### src/rtl/counter_ctrl_pkg.sv
// Shared definitions for the up/down step counters and the sweep sequencer:
// step command encodings, sweep mode encodings and the sweep FSM states.
package counter_ctrl_pkg;

    localparam logic [1:0] CMD_HOLD = 2'b00;
    localparam logic [1:0] CMD_INC  = 2'b01;
    localparam logic [1:0] CMD_DEC  = 2'b10;

    localparam logic [1:0] MODE_NONE   = 2'b00;
    localparam logic [1:0] MODE_UP     = 2'b01;
    localparam logic [1:0] MODE_DOWN   = 2'b10;
    localparam logic [1:0] MODE_BOUNCE = 2'b11;

    typedef enum logic [2:0] {
        ST_IDLE = 3'd0,
        ST_LOAD = 3'd1,
        ST_UP   = 3'd2,
        ST_DOWN = 3'd3,
        ST_DONE = 3'd4
    } sweep_state_t;

endpackage

### src/rtl/step_counter.sv
// WIDTH-bit up/down counter driven by the 2-bit step command; a synchronous
// load takes priority over stepping. Counting wraps modulo 2^WIDTH.
module step_counter
    import counter_ctrl_pkg::*;
#(
    parameter int WIDTH = 4
) (
    input  logic             clk,
    input  logic             reset,
    input  logic             load,
    input  logic [WIDTH-1:0] load_val,
    input  logic [1:0]       up_dwn,
    output logic [WIDTH-1:0] count
);

    always_ff @(posedge clk) begin
        if (reset) begin
            count <= '0;
        end else if (load) begin
            count <= load_val;
        end else begin
            case (up_dwn)
                CMD_INC: count <= count + WIDTH'(1);
                CMD_DEC: count <= count - WIDTH'(1);
                default: count <= count;
            endcase
        end
    end

endmodule

### src/rtl/counter_sweep_ctrl.sv
// Sweep sequencer owning a step_counter: UP, DOWN or BOUNCE sweeps with a step
// divider. Optional pass_left output when SWEEP_PASS_CNT_EN is defined.
module counter_sweep_ctrl
    import counter_ctrl_pkg::*;
#(
    parameter int WIDTH = 4,
    parameter int DIV   = 1
) (
    input  logic             clk,
    input  logic             reset,
    input  logic             start,
    input  logic [1:0]       mode,
    input  logic [WIDTH-1:0] lo,
    input  logic [WIDTH-1:0] hi,
    input  logic [3:0]       passes,
    input  logic             abort,
    output logic [1:0]       up_dwn,
    output logic [WIDTH-1:0] count,
    output logic             busy,
    output logic             done
`ifdef SWEEP_PASS_CNT_EN
    ,
    output logic [3:0]       pass_left
`endif
);

    localparam int DW = (DIV > 1) ? $clog2(DIV) : 1;
    localparam logic [DW-1:0] DIV_LAST = DW'(DIV - 1);

    sweep_state_t     state, state_nxt;
    logic [1:0]       mode_r;
    logic [WIDTH-1:0] lo_r, hi_r;
    logic [3:0]       passes_r;
    logic [3:0]       pass_rem;
    logic [DW-1:0]    div_cnt;
    logic             tick;
    logic             load;
    logic             pass_dec;

    assign tick = (div_cnt == DIV_LAST);
    assign busy = (state != ST_IDLE);

    // start is a request taken only in IDLE; done is a single-cycle pulse in DONE.
    always_comb begin
        state_nxt = state;
        up_dwn    = CMD_HOLD;
        load      = 1'b0;
        pass_dec  = 1'b0;
        done      = 1'b0;
        unique case (state)
            ST_IDLE: begin
                if (start) begin
                    unique case (mode)
                        MODE_UP:     state_nxt = ST_UP;
                        MODE_DOWN:   state_nxt = ST_DOWN;
                        MODE_BOUNCE: state_nxt = ST_LOAD;
                        default:     state_nxt = ST_DONE;
                    endcase
                end
            end
            ST_LOAD: begin
                if (abort) begin
                    state_nxt = ST_DONE;
                end else begin
                    load      = 1'b1;
                    state_nxt = (lo_r >= hi_r) ? ST_DONE : ST_UP;
                end
            end
            ST_UP: begin
                if (abort) begin
                    state_nxt = ST_DONE;
                end else if (count == hi_r) begin
                    state_nxt = (mode_r == MODE_BOUNCE) ? ST_DOWN : ST_DONE;
                end else if (tick) begin
                    up_dwn = CMD_INC;
                end
            end
            ST_DOWN: begin
                if (abort) begin
                    state_nxt = ST_DONE;
                end else if (count == lo_r) begin
                    if (mode_r == MODE_BOUNCE) begin
                        pass_dec  = 1'b1;
                        state_nxt = (pass_rem > 4'd1) ? ST_UP : ST_DONE;
                    end else begin
                        state_nxt = ST_DONE;
                    end
                end else if (tick) begin
                    up_dwn = CMD_DEC;
                end
            end
            ST_DONE: begin
                done      = 1'b1;
                state_nxt = ST_IDLE;
            end
            default: state_nxt = ST_IDLE;
        endcase
    end

    always_ff @(posedge clk) begin
        if (reset) begin
            state    <= ST_IDLE;
            mode_r   <= MODE_NONE;
            lo_r     <= '0;
            hi_r     <= '0;
            passes_r <= '0;
        end else begin
            state <= state_nxt;
            if (state == ST_IDLE && start) begin
                mode_r   <= mode;
                lo_r     <= lo;
                hi_r     <= hi;
                passes_r <= passes;
            end
        end
    end

    // Divider restarts on every state change so the first step lands DIV cycles in.
    always_ff @(posedge clk) begin
        if (reset || state_nxt != state) begin
            div_cnt <= '0;
        end else if (state == ST_UP || state == ST_DOWN) begin
            div_cnt <= tick ? '0 : div_cnt + DW'(1);
        end
    end

    always_ff @(posedge clk) begin
        if (reset || state_nxt == ST_DONE) begin
            pass_rem <= '0;
        end else if (state == ST_LOAD) begin
            pass_rem <= (passes_r == 4'd0) ? 4'd1 : passes_r;
        end else if (pass_dec) begin
            pass_rem <= pass_rem - 4'd1;
        end
    end

`ifdef SWEEP_PASS_CNT_EN
    assign pass_left = pass_rem;
`endif

    step_counter #(
        .WIDTH(WIDTH)
    ) u_step_counter (
        .clk      (clk),
        .reset    (reset),
        .load     (load),
        .load_val (lo_r),
        .up_dwn   (up_dwn),
        .count    (count)
    );

endmodule
### config.mk
export PLATFORM = asap7
export DESIGN_NAME = counter_sweep_ctrl
export DESIGN_NICKNAME = d
export VERILOG_FILES = /design/src/rtl/counter_ctrl_pkg.sv /design/src/rtl/step_counter.sv /design/src/rtl/counter_sweep_ctrl.sv
export SDC_FILE = /design/constraint.sdc
export NUM_CORES = 1
export LEC_CHECK = 0
export BUFFER_PORTS_ARGS = -buffer_cell BUFx2_ASAP7_75t_R
export CAP_MARGIN = 20
export CORE_MARGIN = 1.2
export CORE_UTILIZATION = 60
export CORNER = BC
export CTS_BUF_LIST = BUFx2_ASAP7_75t_R
export DETAILED_ROUTE_END_ITERATION = 12
export PLACE_DENSITY_LB_ADDON = 0.08
export SYNTH_ARGS = -nofsm -noshare
export SYNTH_HDL_FRONTEND = slang
export SYNTH_SLANG_ARGS = --single-unit
### constraint.sdc
# times in ps, capacitances in fF
create_clock -name clk -period 290 [get_ports clk]
set_input_delay 43.5 -clock clk [delete_from_list [all_inputs] [get_ports clk]]
set_output_delay 43.5 -clock clk [all_outputs]
set_load 1 [all_outputs]
### asap7_excerpts/config.mk
# Excerpt of asap7/config.mk
# The design's config.mk overrides what is set with ?=.
export DONT_USE_CELLS          = *x1p*_ASAP7* *xp*_ASAP7*
export DONT_USE_CELLS          += SDF* ICG*
export PLACE_DENSITY ?= 0.60
export MIN_ROUTING_LAYER       ?= M2
export MIN_CLK_ROUTING_LAYER   ?= M4
export MAX_ROUTING_LAYER       ?= M7
### asap7_excerpts/tech.lef
# Excerpt of asap7/lef/asap7_tech_1x_201209.lef
LAYER M2
  TYPE ROUTING ;
  DIRECTION HORIZONTAL ;
  WIDTH 0.018 ;
  PITCH 0.045 0.036 ;
END M2
LAYER M3
  TYPE ROUTING ;
  DIRECTION VERTICAL ;
  PITCH 0.036 ;
  WIDTH 0.018 ;
END M3
LAYER M4
  TYPE ROUTING ;
  DIRECTION HORIZONTAL ;
  PITCH 0.048 ;
  WIDTH 0.024 ;
END M4
LAYER M5
  TYPE ROUTING ;
  DIRECTION VERTICAL ;
  PITCH 0.048 ;
  WIDTH 0.024 ;
END M5
LAYER M6
  TYPE ROUTING ;
  DIRECTION HORIZONTAL ;
  PITCH 0.064 ;
  WIDTH 0.032 ;
END M6
LAYER M7
  TYPE ROUTING ;
  DIRECTION VERTICAL ;
  PITCH 0.064 ;
  WIDTH 0.032 ;
  TYPE ROUTING ;
  DIRECTION VERTICAL ;
END M7
# Excerpt of asap7/lef/asap7sc7p5t_28_R_1x_220121a.lef
SITE asap7sc7p5t
  CLASS CORE ;
  SIZE 0.054 BY 0.270 ;
END asap7sc7p5t
### asap7_excerpts/setRC.tcl
# Excerpt of asap7/setRC.tcl
# Resistance in kohm and capacitance in fF, per um of wire. Final timing uses extracted values instead.
set_layer_rc -layer M2 -resistance 4.62311E-02 -capacitance 1.84542E-01
set_layer_rc -layer M3 -resistance 3.63251E-02 -capacitance 1.53955E-01
set_layer_rc -layer M4 -resistance 2.03083E-02 -capacitance 1.89434E-01
set_layer_rc -layer M5 -resistance 1.93005E-02 -capacitance 1.71593E-01
set_layer_rc -layer M6 -resistance 1.18619E-02 -capacitance 1.76146E-01
set_layer_rc -layer M7 -resistance 1.25311E-02 -capacitance 1.47030E-01
set_wire_rc -signal -resistance 3.23151E-02 -capacitance 1.73323E-01
set_wire_rc -clock -resistance 5.13971E-02 -capacitance 1.44549E-01
### asap7_excerpts/cells.lib
/* Excerpt of the cell library that the flow read, with its values unchanged. It holds, for a
   selection of cell families, the type with the most total area after synthesis of the first run.
   Some cells of the worst setup path after synthesis of the first run are included. Delay tables
   are given for some arcs of that path. Of an arc's conditions, only those that set its delay on
   the path are kept. Units and nominal conditions, the same in each file, are given once.
   Everything else is left out. */
/* asap7/lib/NLDM/asap7sc7p5t_OA_RVT_FF_nldm_211120.lib.gz */
library (asap7sc7p5t_OA_RVT_FF_nldm_211120) {
  delay_model : table_lookup;
  capacitive_load_unit (1,ff);
  leakage_power_unit : "1pW";
  time_unit : "1ps";
  voltage_unit : "1V";
  nom_temperature : 0;
  nom_voltage : 0.77;
  operating_conditions (PVT_0P77V_0C) {
    process : 1;
    temperature : 0;
    voltage : 0.77;
  }
  cell (OA211x2_ASAP7_75t_R) {
    area : 0.11664;
    leakage_power () {
      value : 109.87;
    }
    pin (Y) {
      direction : output;
      function : "(A1 * B * C) + (A2 * B * C)";
    }
    pin (A1) {
      direction : input;
      capacitance : 0.541166;
      rise_capacitance : 0.536639;
      fall_capacitance : 0.541166;
    }
    pin (A2) {
      direction : input;
      capacitance : 0.570419;
      rise_capacitance : 0.570067;
      fall_capacitance : 0.570419;
    }
    pin (B) {
      direction : input;
      capacitance : 0.437017;
      rise_capacitance : 0.437017;
      fall_capacitance : 0.430291;
    }
    pin (C) {
      direction : input;
      capacitance : 0.447261;
      rise_capacitance : 0.447261;
      fall_capacitance : 0.439142;
    }
  }
}
/* asap7/lib/NLDM/asap7sc7p5t_SIMPLE_RVT_FF_nldm_211120.lib.gz */
library (asap7sc7p5t_SIMPLE_RVT_FF_nldm_250407) {
  lu_table_template (delay_template_7x7) {
    variable_1 : input_net_transition;
    variable_2 : total_output_net_capacitance;
  }
  cell (AND2x2_ASAP7_75t_R) {
    area : 0.08748;
    pin (Y) {
      direction : output;
      function : "(A * B)";
      timing () {
        related_pin : "A";
        timing_sense : positive_unate;
        timing_type : combinational;
        cell_fall (delay_template_7x7) {
          index_1 ("5, 10, 20, 40, 80, 160, 320");
          index_2 ("1.44, 2.88, 5.76, 11.52, 23.04, 46.08, 92.16");
          values ( \
            "14.7889, 17.0451, 20.8803, 27.86, 41.3652, 68.1907, 121.715", \
            "16.4898, 18.7461, 22.5859, 29.5735, 43.0813, 69.8785, 123.438", \
            "19.8157, 22.0731, 25.917, 32.9184, 46.4411, 73.2667, 126.787", \
            "25.0816, 27.4386, 31.3662, 38.4146, 51.9648, 78.7589, 132.277", \
            "32.54, 35.0937, 39.1746, 46.3279, 59.9448, 86.7175, 140.217", \
            "43.3031, 46.1448, 50.5439, 57.8752, 71.442, 98.2539, 151.8", \
            "59.4116, 62.6412, 67.507, 75.2738, 89.032, 115.719, 169.205" \
          );
        }
      }
    }
    pin (A) {
      direction : input;
      capacitance : 0.565527;
      rise_capacitance : 0.565527;
      fall_capacitance : 0.554236;
    }
    pin (B) {
      direction : input;
      capacitance : 0.577011;
      rise_capacitance : 0.576139;
      fall_capacitance : 0.577011;
    }
  }
  cell (XNOR2x2_ASAP7_75t_R) {
    area : 0.16038;
    cell_leakage_power : 154.365;
    leakage_power () {
      value : 154.365;
    }
    pin (Y) {
      direction : output;
      function : "(A * B) + (!A * !B)";
    }
    pin (A) {
      direction : input;
      capacitance : 1.08224;
      rise_capacitance : 1.07583;
      fall_capacitance : 1.08224;
    }
    pin (B) {
      direction : input;
      capacitance : 1.01434;
      rise_capacitance : 1.01434;
      fall_capacitance : 0.918217;
    }
  }
  cell (XOR2x2_ASAP7_75t_R) {
    area : 0.16038;
    pin (Y) {
      direction : output;
      function : "(A * !B) + (!A * B)";
      timing () {
        related_pin : "B";
        timing_sense : negative_unate;
        timing_type : combinational;
        when : "A";
        cell_fall (delay_template_7x7) {
          index_1 ("5, 10, 20, 40, 80, 160, 320");
          index_2 ("1.44, 2.88, 5.76, 11.52, 23.04, 46.08, 92.16");
          values ( \
            "19.3111, 21.4655, 25.1943, 32.0803, 45.5366, 72.2846, 125.803", \
            "20.2357, 22.3915, 26.12, 33.0072, 46.4644, 73.2178, 126.733", \
            "21.753, 23.9146, 27.6383, 34.533, 47.9782, 74.7435, 128.264", \
            "23.7989, 25.9661, 29.6936, 36.5757, 50.0689, 76.8559, 130.302", \
            "26.3748, 28.5421, 32.2855, 39.1765, 52.6354, 79.3982, 132.879", \
            "29.1553, 31.3447, 35.1025, 42.0246, 55.4634, 82.2495, 135.743", \
            "31.2763, 33.5039, 37.3278, 44.2314, 57.7142, 84.5339, 137.976" \
          );
        }
      }
    }
    pin (A) {
      direction : input;
      capacitance : 0.995826;
      rise_capacitance : 0.918719;
      fall_capacitance : 0.995826;
    }
    pin (B) {
      direction : input;
      capacitance : 1.08174;
      rise_capacitance : 1.08174;
      fall_capacitance : 1.0752;
    }
  }
}
/* asap7/lib/NLDM/asap7sc7p5t_SEQ_RVT_FF_nldm_220123.lib */
library (asap7sc7p5t_SEQ_RVT_FF_nldm_220123) {
  cell (DFFHQNx1_ASAP7_75t_R) {
    area : 0.2916;
    leakage_power () {
      value : 150.698;
    }
    pin (QN) {
      direction : output;
      function : "IQN";
    }
    pin (CLK) {
      direction : input;
      capacitance : 0.52201;
      rise_capacitance : 0.517449;
      fall_capacitance : 0.52201;
    }
    pin (D) {
      direction : input;
      capacitance : 0.62135;
      rise_capacitance : 0.62135;
      fall_capacitance : 0.619256;
    }
    ff (IQN,IQNN) {
      clocked_on : "CLK";
      next_state : "!D";
    }
  }
}
; ---- Use of the excerpt's cells after synthesis of the first run
[synth_cells_by_type]
columns = cell, count, area_um2
row1 = DFFHQNx1, 25, 7.290
row2 = OA211x2, 16, 1.866
row3 = XNOR2x2, 9, 1.443
row4 = XOR2x2, 7, 1.123
row5 = AND2x2, 6, 0.525
row6 = types not in the excerpt (25), 149, 14.682
row7 = total, 212, 26.929

; ---- Worst setup path after synthesis of the first run, arc by arc
; No wires, ideal clock.
[synth_path_start]
kind = reg-to-reg
launch_clk_at_ps = 0.0
[synth_arcs]
columns = cell, pins, edge_in_out, input_transition_ps, fanout, output_load_fF, arc_delay_ps, out_arrival_ps
row1 = DFFHQNx1, CLK->QN, rise->rise, 0.0, 1, 1.33, 35.1, 35.1
row2 = BUFx6f, A->Y, rise->rise, 16.7, 8, 7.08, 16.8, 51.9
row3 = XOR2x2, B->Y, rise->fall, 10.7, 1, 0.61, 19.1, 71.0
row4 = OR4x1, B->Y, fall->fall, 7.0, 6, 3.40, 33.1, 104.1
row5 = AND2x2, A->Y, fall->fall, 23.1, 7, 7.63, 29.1, 133.1
row6 = FAx1, A->CON, fall->rise, 22.2, 1, 1.01, 19.9, 153.0
row7 = XNOR2x2, B->Y, rise->rise, 29.4, 2, 2.01, 27.0, 180.0
row8 = OR3x1, C->Y, rise->rise, 11.0, 1, 0.65, 12.4, 192.4
row9 = AND3x1, C->Y, rise->rise, 6.9, 1, 0.61, 17.0, 209.4
row10 = OA21x2, A1->Y, rise->rise, 8.8, 1, 0.62, 15.4, 224.8
[synth_path_end]
arrival_ps = 224.8
t_required_ps = 275.0
setup_slack_ps = 50.1

==> results of run 1 <==
## state kept, by name, indices dropped and copies added (netlist names)
name                  count
u_step_counter.count      4
state                     3
passes_r                  4
mode_r                    2
hi_r                      4
pass_rem                  4
lo_r                      4
## cell type report
cell class                 count  share of cell area [%]
tap                           48                    4.79
multi-input combinational    148                    57.8
inverter                      21                    3.14
clock buffer                   4                   0.998
sequential                    25                    24.9
timing repair buffer          32                    8.33
## worst paths after layout
path	endpoint	slack, ps	depth (start not counted)	from
hold reg to reg	passes_r[0]	54	2	passes_r[0]
hold / removal	state[1]	13	2	reset
setup reg to reg	u_step_counter.count[2]	35	8	lo_r[2]
setup / recovery	u_step_counter.count[2]	35	8	lo_r[2]
## per-stage QoR
| step | std cells | area [sq um] | worst slack [ps] |
|---|---|---|---|
| CTS | 278 | 29.2 | 36.7 |
| global route | 278 | 29.2 | 29.3 |
| global placement | 274 | 28.9 | 39.1 |
| detailed placement | 274 | 28.9 | 35.0 |
| floorplan | 212 | 26.9 | 50.1 |
| finish | 278 | 29.2 | 34.6 |
## cell families after synthesis
family / count (synthesis)
xor+xnor: 18
flops: 25
fa+ha+maj: 1
compound gates: 49
buf+inv: 39
simple gates: 80
## power by group through the flow
stage | combinational, mW | clock, mW | sequential [mW]
floorplan | 0.128 | 0 | 0.163
global placement | 0.134 | 0 | 0.167
global route | 0.142 | 0.0630 | 0.164
detailed placement | 0.136 | 0 | 0.168
finish | 0.137 | 0.0586 | 0.163
CTS | 0.136 | 0.0594 | 0.163
## cell usage in the layout, fill, tap and decap left out, types with 7 or more instances in the layout
master and n:
BUFx2 29, DFFHQNx1 25, INVx1 21, OA211x2 16
AND3x1 12, NAND2x1 12, OR2x2 12, AND4x1 11
OR3x1 10, XNOR2x2 9, XOR2x2 7, OAI21x1 7
OA21x2 7, BUFx3 7
## layer usage
metal,part of all wire (%),track usage [%]
M7,0,0
M6,0,0
M5,2.5,2.13
M4,13,2.81
M3,46,14.9
M2,37,19.2
==> results_dict.tcl, run 1 <==
set metrics [dict create \
    outcome "finished clean" \
    synth_area_leaders "DFFHQNx1, OA211x2, XNOR2x2, AND4x1, XOR2x2" \
    p_sw_mw 0.120 \
    tns_ps 0 \
    avgSynthCellArea_sq_um 0.127 \
    post-route-drc-count 0 \
    synth.top_cells.by_count "DFFHQNx1, INVx1, OA211x2" \
    dominantRegCellSynth "DFFHQNx1" \
    synth_nets 231 \
    max_clock_freq_mhz 3910 \
    first_pass_grt_wire_length_um 832 \
    rows 24 \
    clock_latency_ps 38 \
    pwr-share-comb_pct 38.2 \
    post_cts.repair.setup_buffers 0 \
    wl_per_cell_um 1.83 \
    dieArea_sq_um 82.8 \
    yosysWarnings 1 \
    grt_start_max_net_pins 24 \
    synth_comb_area_leader "simple AND/OR/NAND/NOR gates" \
    post_cts_resize_count 0 \
    postSynth.asyncResetShare_pct 0 \
    syn_to_final_growth_pct 8.56 \
    worstPathRequired_ps 322 \
    final.fill_count 225 \
    numClockSinks 25 \
    clock-root-buffer "BUFx2" \
    worst_setup_hold_path_clk_slew_ps 31 \
    die_h_um 9.10 \
    finalNetCount 250 \
    cts_tree "done" \
    timing_worst_setup_path_type "flip-flop to flip-flop" \
    post-route-period-util_pct 88.1 \
    slew_headroom_pct 67.7 \
    cp_cell_sequence "XOR2x1 -> OR4x1 -> AND2x2 -> FAx1 -> XNOR2x2 -> OR3x1 -> AND3x1 -> OA21x2" \
    seq_area_frac_synth_pct 27.1 \
    timing.final.hold_violations 0 \
    pin_count 26 \
    synth_top_area_cell "DFFHQNx1" \
    critPathMaxFanout 7 \
    share_of_the_synthesized_netlist_area_taken_by_xor_and_xnor_gates_pct 10.8 \
    share_seq_of_total_power_pct 45.5 \
    synth_seq_cells 25 \
    max-vdd-ir-drop_uv 2430 \
    dieWidth_um 9.10 \
    worstHoldPathType "primary input to flip-flop" \
    total_power_mw 0.358 \
    switching_share_pct 33.6 \
    rsz0062_at_grt "false" \
    worst_ep_arrival_time_ps 287 \
    tritoncts.num_buffers 3 \
    antenna_violating_nets_post_route 0 \
    pwr_density_cell_nw_per_um2 12200 \
    p_int_mw 0.238 \
    num_antenna_cells 0 \
    synth.most_common_cell "DFFHQNx1" \
    drv_slew 0 \
    power.clock.fraction_pct 16.4 \
    crit_path_top_delay_cell "DFFHQNx1" \
    min_period_ps 255 \
    synth_cell_type_count 30 \
    coreArea_sq_um 43.0 \
    cellLeakagePower_nw 19.5 \
    wl_m2_um 191 \
    syn_inst 212 \
    num_vias 2006 \
    dr_wl_m4_um 68 \
    m3_length_um 237 \
    area_share_of_and_or_nand_nor_cells_after_synthesis_pct 27.9 \
    initial_cell_density_of_the_core_pct 62.6 \
    gp_routability_congestion 0.507 \
    multiInputGateArea_sq_um 16.9 \
    grtUsageTotal_pct 8.03 \
    fraction_of_synthesized_cell_area_taken_by_the_top_area_cell_type_pct 27.1 \
    path_delay_family "simple AND/OR/NAND/NOR gates" \
    placement.io_buffers 25 \
    first_global_vias 1800 \
    crit_path_start_kind "flip-flop" \
    drt_first_pass_iters 4 \
    h-tree-depth 1 \
    cts_buffer_depth 2 \
    initialDrtViolationCount 74 \
    final_layout_size_suffix_gt1_share_pct 42.6 \
    finalHoldWorstSlack_ps 13.3 \
    synthAdderAreaFrac_pct 0.758 \
    final_core_util_pct 67.9 \
    globalRouteOverflowTotal 0 \
    syn-cell-area_sq_um 26.9 \
    combined_buffer_and_inverter_count_along_the_critical_path 0 \
    number_of_vias_per_cell 7.22 \
    maxCapViolations 0 \
    tightestPinTransition_ps 103 \
    cpPeakStageDelay_ps 59 \
    post_cts_hold_buffer_count 0 \
    ff_latch_area_sq_um 7.29 \
    route.final.wire_length_um 510 \
    cp-end-kind "flip-flop" \
    synth-compound-area-share_pct 23.2 \
    setup_viol_count_final 0 \
    place_hpwl_um 406 \
    finalClockSkew_ps 3.59 \
]
Power figures use the tool's default switching activity.
==> run 2: changes to the inputs <==
Settings changed: ABC_AREA set to 1, BUFFER_PORTS_ARGS -buffer_cell BUFx2_ASAP7_75t_R to not set, CORE_UTILIZATION 60 to 65, DONT_BUFFER_PORTS set to 1.
==> run 2 against run 1 <==
Against the previous run: register-to-register slack improved by 34 ps; core utilization is 4.5 points higher; sequential power barely moved; power up 4.5%; final cell count is 12% lower; flip-flop and latch count unchanged; final area shrank 10%; global-route usage fell by 0.94 points; largest power group unchanged.
==> results_dict.tcl, run 2 <==
set metrics [dict create \
    outcome "finished clean" \
    min_period_ps 230 \
    cts_buffer_depth 2 \
    finalClockSkew_ps 3.60 \
    route.final.wire_length_um 409 \
    max_clock_freq_mhz 4350 \
    yosysWarnings 1 \
    switching_share_pct 36.6 \
    num_antenna_cells 0 \
    rsz0062_at_grt "false" \
    maxCapViolations 0 \
    place_area_sq_um 25.8 \
    first_global_vias 1528 \
    post_cts_hold_buffer_count 1 \
    worstReg2RegStart "state[0]" \
    synth_nets 217 \
    dieWidth_um 8.58 \
    grt_start_max_net_pins 20 \
    clock-root-buffer "BUFx2" \
    timing_worst_setup_path_type "flip-flop to primary output" \
    initial_cell_density_of_the_core_pct 68.5 \
    clock_latency_ps 39 \
    synth.top_cells.by_count "OA21x2, INVx1, DFFHQNx1, NAND2x1, AOI21x1" \
    final_layout_size_suffix_gt1_share_pct 35.5 \
    setup_viol_count_final 0 \
    worstPathRequired_ps 247 \
    dominantRegCellSynth "DFFHQNx1" \
    post-route-drc-count 0 \
    synth_top_area_cell "DFFHQNx1" \
    number_of_vias_per_cell 6.60 \
    initialDrtViolationCount 23 \
    share_seq_of_total_power_pct 44.5 \
    fraction_of_synthesized_cell_area_taken_by_the_top_area_cell_type_pct 29.4 \
    timing.hold.worst_endpoint "passes_r[1]" \
    tritoncts.num_buffers 3 \
    startpoint_of_the_tightest_hold_check_path "passes[1]" \
    syn_inst 198 \
    crit_path_start_kind "flip-flop" \
    h-tree-depth 1 \
    slew_headroom_pct 65.1 \
    place_hpwl_um 329 \
    avgSynthCellArea_sq_um 0.125 \
    finalNetCount 220 \
    final.fill_count 194 \
    coreArea_sq_um 36.2 \
    pwr_density_cell_nw_per_um2 14300 \
    cts_tree "done" \
    syn_to_final_growth_pct 5.76 \
    post_cts_resize_count 0 \
    num_vias 1611 \
    max-vdd-ir-drop_uv 4140 \
    pin_count 26 \
    postSynth.asyncResetShare_pct 0 \
    timing.reg2reg.worst_path_depth 11 \
    dieArea_sq_um 73.6 \
    tightestPinTransition_ps 112 \
    grtUsageTotal_pct 7.09 \
    rows 22 \
    cellLeakagePower_nw 16.8 \
    seq_area_frac_synth_pct 29.4 \
    final_cell_area_sq_um 26.2 \
    worstHoldPathType "primary input to flip-flop" \
    p_sw_mw 0.137 \
    r2r_setup_slack_ps 68 \
    wl_per_cell_um 1.68 \
    synth.most_common_cell "OA21x2" \
    timing.final.hold_violations 0 \
    drt_first_pass_iters 2 \
    worst_setup_hold_path_clk_slew_ps 36 \
    pwr-share-comb_pct 38.4 \
    die_h_um 8.58 \
    critPathMaxFanout 6 \
    drv_slew 0 \
    post-route-period-util_pct 79.3 \
    final_cell_mix "OA21x2, INVx1, DFFHQNx1" \
    numClockSinks 25 \
    synth_cell_type_count 32 \
    hold_path_depth 1 \
    critical_path.reg2reg.endpoint "u_step_counter.count[2]" \
    tns_ps 0 \
    synth_seq_cells 25 \
    placement.io_buffers 0 \
    worst_ep_arrival_time_ps 187 \
    post_cts.repair.setup_buffers 0 \
    gp_routability_congestion 0.485 \
    antenna_violating_nets_post_route 0 \
    layoutNonFillerInstCount 244 \
    syn-cell-area_sq_um 24.8 \
    leading_cell_type_in_the_layout_fill_and_taps_excluded "OA21x2" \
    first_pass_grt_wire_length_um 690 \
    power.clock.fraction_pct 17.2 \
    cp-end-kind "primary output" \
    globalRouteOverflowTotal 0 \
    placed_cells 239 \
    synth_area_leaders "DFFHQNx1, OA21x2, NAND2x1, AOI21x1, INVx1" \
    p_int_mw 0.237 \
]
[run 2: cells by family after synthesis]
group | after synthesis | share of synthesized area [%]
xor gates and xnor gates | 12 | 7.81
buffers and inverters | 33 | 7.05
and+or+nand+nor | 61 | 26.2
AOI/OAI and AO/OA | 66 | 28.7
DFF | 25 | 29.4
adders and majority gates | 1 | 0.823
[run 2: critical path, stage by stage, from the launching register on]
cell      delay (ps)
DFFHQNx1          61
XOR2x2            36
NOR2x2            10
NAND2x1           12
NAND2x1           16
INVx1             11
[run 2: area by class of cell]
| class | instances | area, sq um | area share [%] |
|---|---|---|---|
| Sequential cell | 25 | 7.29 | 27.8 |
| Tap cell | 44 | 1.28 | 4.89 |
| Clock inverter | 1 | 0.117 | 0.444 |
| Timing Repair Buffer | 2 | 0.160 | 0.611 |
| Clock buffer | 3 | 0.219 | 0.833 |
| Multi-Input combinational cell | 140 | 15.8 | 60.1 |
| Inverter | 29 | 1.40 | 5.33 |
[run 2: worst max path at each step]
| stage | startpoint | endpoint | slack (ps) | cells after the start |
|---|---|---|---|---|
| finish | u_step_counter.count[2] | up_dwn[0] | 60 | 5 |
| global route | u_step_counter.count[2] | up_dwn[0] | 51 | 5 |
| CTS | u_step_counter.count[2] | up_dwn[0] | 59 | 5 |
| detailed placement | u_step_counter.count[2] | u_step_counter.count[2] | 71 | 10 |
| global placement | u_step_counter.count[2] | u_step_counter.count[1] | 73 | 9 |
| floorplan | u_step_counter.count[2] | u_step_counter.count[2] | 49 | 10 |
[run 2: power groups by stage]
stage               clock (mW)  combinational [mW]  sequential, mW
floorplan                    0               0.137           0.169
global placement             0               0.141           0.171
detailed placement           0               0.143           0.171
CTS                     0.0647               0.144           0.166
global route            0.0685               0.150           0.168
finish                  0.0643               0.144           0.166
[run 2: per-stage QoR]
| step | hold WS, ps | power (mW) | setup slack (ps) | utilization [%] |
|---|---|---|---|---|
| 2_1_floorplan | 49.1 | 0.306 | 49.5 | - |
| 3_3_place_gp | 38.8 | 0.312 | 72.7 | 71.3 |
| 3_5_place_dp | 39.0 | 0.314 | 71.1 | 71.3 |
| 4_1_cts | 3.86 | 0.375 | 59.2 | 72.4 |
| 5_1_grt | 0.492 | 0.386 | 50.7 | 72.4 |
| 6_report | 3.89 | 0.374 | 59.9 | 72.4 |
[run 2: layer usage]
metal  GRT usage (%)  vias to the layer above  routed length (um)
M7                 0                        -                   0
M6                 0                        0                   0
M5              2.78                        0                  17
M4              2.83                       14                  39
M3              13.0                       90                 194
M2              15.9                      859                 157
M1                 -                      648                   -
==> run 3: changes to the inputs <==
Clock period 290 ps to 236 ps, I/O delays scaled along.
==> run 3 against run 2 <==
Against the previous run: sequential power rose by 23%; final cell count is 5.3% higher; final area grew 3.8%; first-iteration DRC count down 8.7%; die area unchanged; core utilization increased by 2.7 points; power grew 24%; wire length grew 4.2%; critical path depth unchanged; critical path type unchanged.
==> results_dict.tcl, run 3 (synthesized netlist as in run 2, its figures left out) <==
set metrics [dict create \
    dieArea_sq_um 73.6 \
    slew_headroom_pct 64.8 \
    first_pass_grt_wire_length_um 688 \
    pwr_density_cell_nw_per_um2 17000 \
    clock-root-buffer "BUFx2" \
    cts_buffer_depth 2 \
    final_layout_size_suffix_gt1_share_pct 40.4 \
    initial_cell_density_of_the_core_pct 68.5 \
    final_core_util_pct 75.1 \
    dieWidth_um 8.58 \
    route.final.wire_length_um 426 \
    wl_per_cell_um 1.66 \
    max-vdd-ir-drop_uv 4950 \
    cp-end-kind "primary output" \
    syn_to_final_growth_pct 9.75 \
    worstPathRequired_ps 201 \
    maxCapViolations 0 \
    cellLeakagePower_nw 17.5 \
    leading_cell_type_in_the_layout_fill_and_taps_excluded "OA21x2" \
    worst_ep_arrival_time_ps 183 \
    switching_share_pct 36.4 \
    power.clock.fraction_pct 16.9 \
    antenna_violating_nets_post_route 0 \
    min_period_ps 218 \
    rsz0062_at_grt "false" \
    p_sw_mw 0.169 \
    die_h_um 8.58 \
    finalNetCount 233 \
    rows 22 \
    p_int_mw 0.295 \
    h-tree-depth 1 \
    max_clock_freq_mhz 4580 \
    dp_slack_ps 24.5 \
    post_cts_resize_count 0 \
    drt_first_pass_iters 3 \
    numClockSinks 25 \
    tns_ps 0 \
    num_vias 1635 \
    final_cell_mix "OA21x2, INVx1, DFFHQNx1" \
    grt_start_max_net_pins 20 \
    pin_count 26 \
    share_seq_of_total_power_pct 44.1 \
    finalClockSkew_ps 4.37 \
    post-route-period-util_pct 92.6 \
    gp_routability_congestion 0.486 \
    timing.final.hold_violations 0 \
    worstHoldPathType "primary input to flip-flop" \
    worst_setup_hold_path_clk_slew_ps 36 \
    tritoncts.num_buffers 3 \
    initialDrtViolationCount 21 \
    post-route-drc-count 0 \
    grtUsageTotal_pct 7.07 \
    setup_viol_count_final 0 \
    timing_worst_setup_path_type "flip-flop to primary output" \
    globalRouteOverflowTotal 0 \
    clock_latency_ps 40 \
    cts_tree "done" \
    num_antenna_cells 0 \
    coreArea_sq_um 36.2 \
    number_of_vias_per_cell 6.36 \
    crit_path_start_kind "flip-flop" \
    drv_slew 0 \
    placement.io_buffers 0 \
    pwr-share-comb_pct 39.0 \
    tightestPinTransition_ps 113 \
    critPathMaxFanout 6 \
    first_global_vias 1580 \
    outcome "finished clean" \
    fin_ws_ps 17.6 \
    place_hpwl_um 333 \
]
-- run 3: path summary, 6_finish.rpt --
path / start / to / slack [ps] / cells after the start
worst max register to register: state[0] / u_step_counter.count[2] / 21 / 11
worst min register to register: lo_r[3] / u_step_counter.count[3] / 58 / 2
worst max-delay path: u_step_counter.count[2] / up_dwn[0] / 18 / 5
worst min-delay path: hi[2] / hi_r[2] / 2 / 1
-- run 3: timing repair --
action	4_1_cts	5_1_grt
setup buffers	0	0
hold endpoints to repair	12	4
hold buffers	9	4
-- run 3: worst max-delay path: stages, from the launching register on --
cell and delay, ps:
DFFHQNx2 60, XOR2x2 33, NOR2x2 10, NAND2x1 12, NAND2x1 16, INVx1 11
-- run 3: routing by layer --
layer | GRT usage, % | routed length [um]
M4 | 2.72 | 36
M2 | 14.8 | 164
M3 | 14.3 | 211
M7 | 0 | 0
M5 | 2.44 | 14
M6 | 0 | 0
-- run 3: final cells by class --
class	instances	area [sq um]
Clock buffer	3	0.219
Sequential cell	25	7.30
Clock inverter	1	0.117
Timing Repair Buffer	15	1.12
Fill cell	196	9.01
Inverter	29	1.41
Multi-Input combinational cell	140	15.8
Tap cell	44	1.28
-- run 3: through the flow --
step	area [sq um]	hold slack, ps	std cells	total power [mW]
floorplan	24.8	41.0	198	0.376
global placement	26.0	30.7	240	0.383
detailed placement	26.0	31.0	240	0.386
CTS	26.9	1.50	253	0.464
global route	27.2	0.424	257	0.478
finish	27.2	2.44	257	0.464
-- run 3: power by group through the flow --
stage,Combinational (mW),Sequential (mW),Clock [mW]
2_1_floorplan,0.168,0.208,0
3_3_place_gp,0.173,0.210,0
3_5_place_dp,0.175,0.211,0
4_1_cts,0.180,0.205,0.0796
5_1_grt,0.189,0.206,0.0835
6_report,0.181,0.205,0.0783
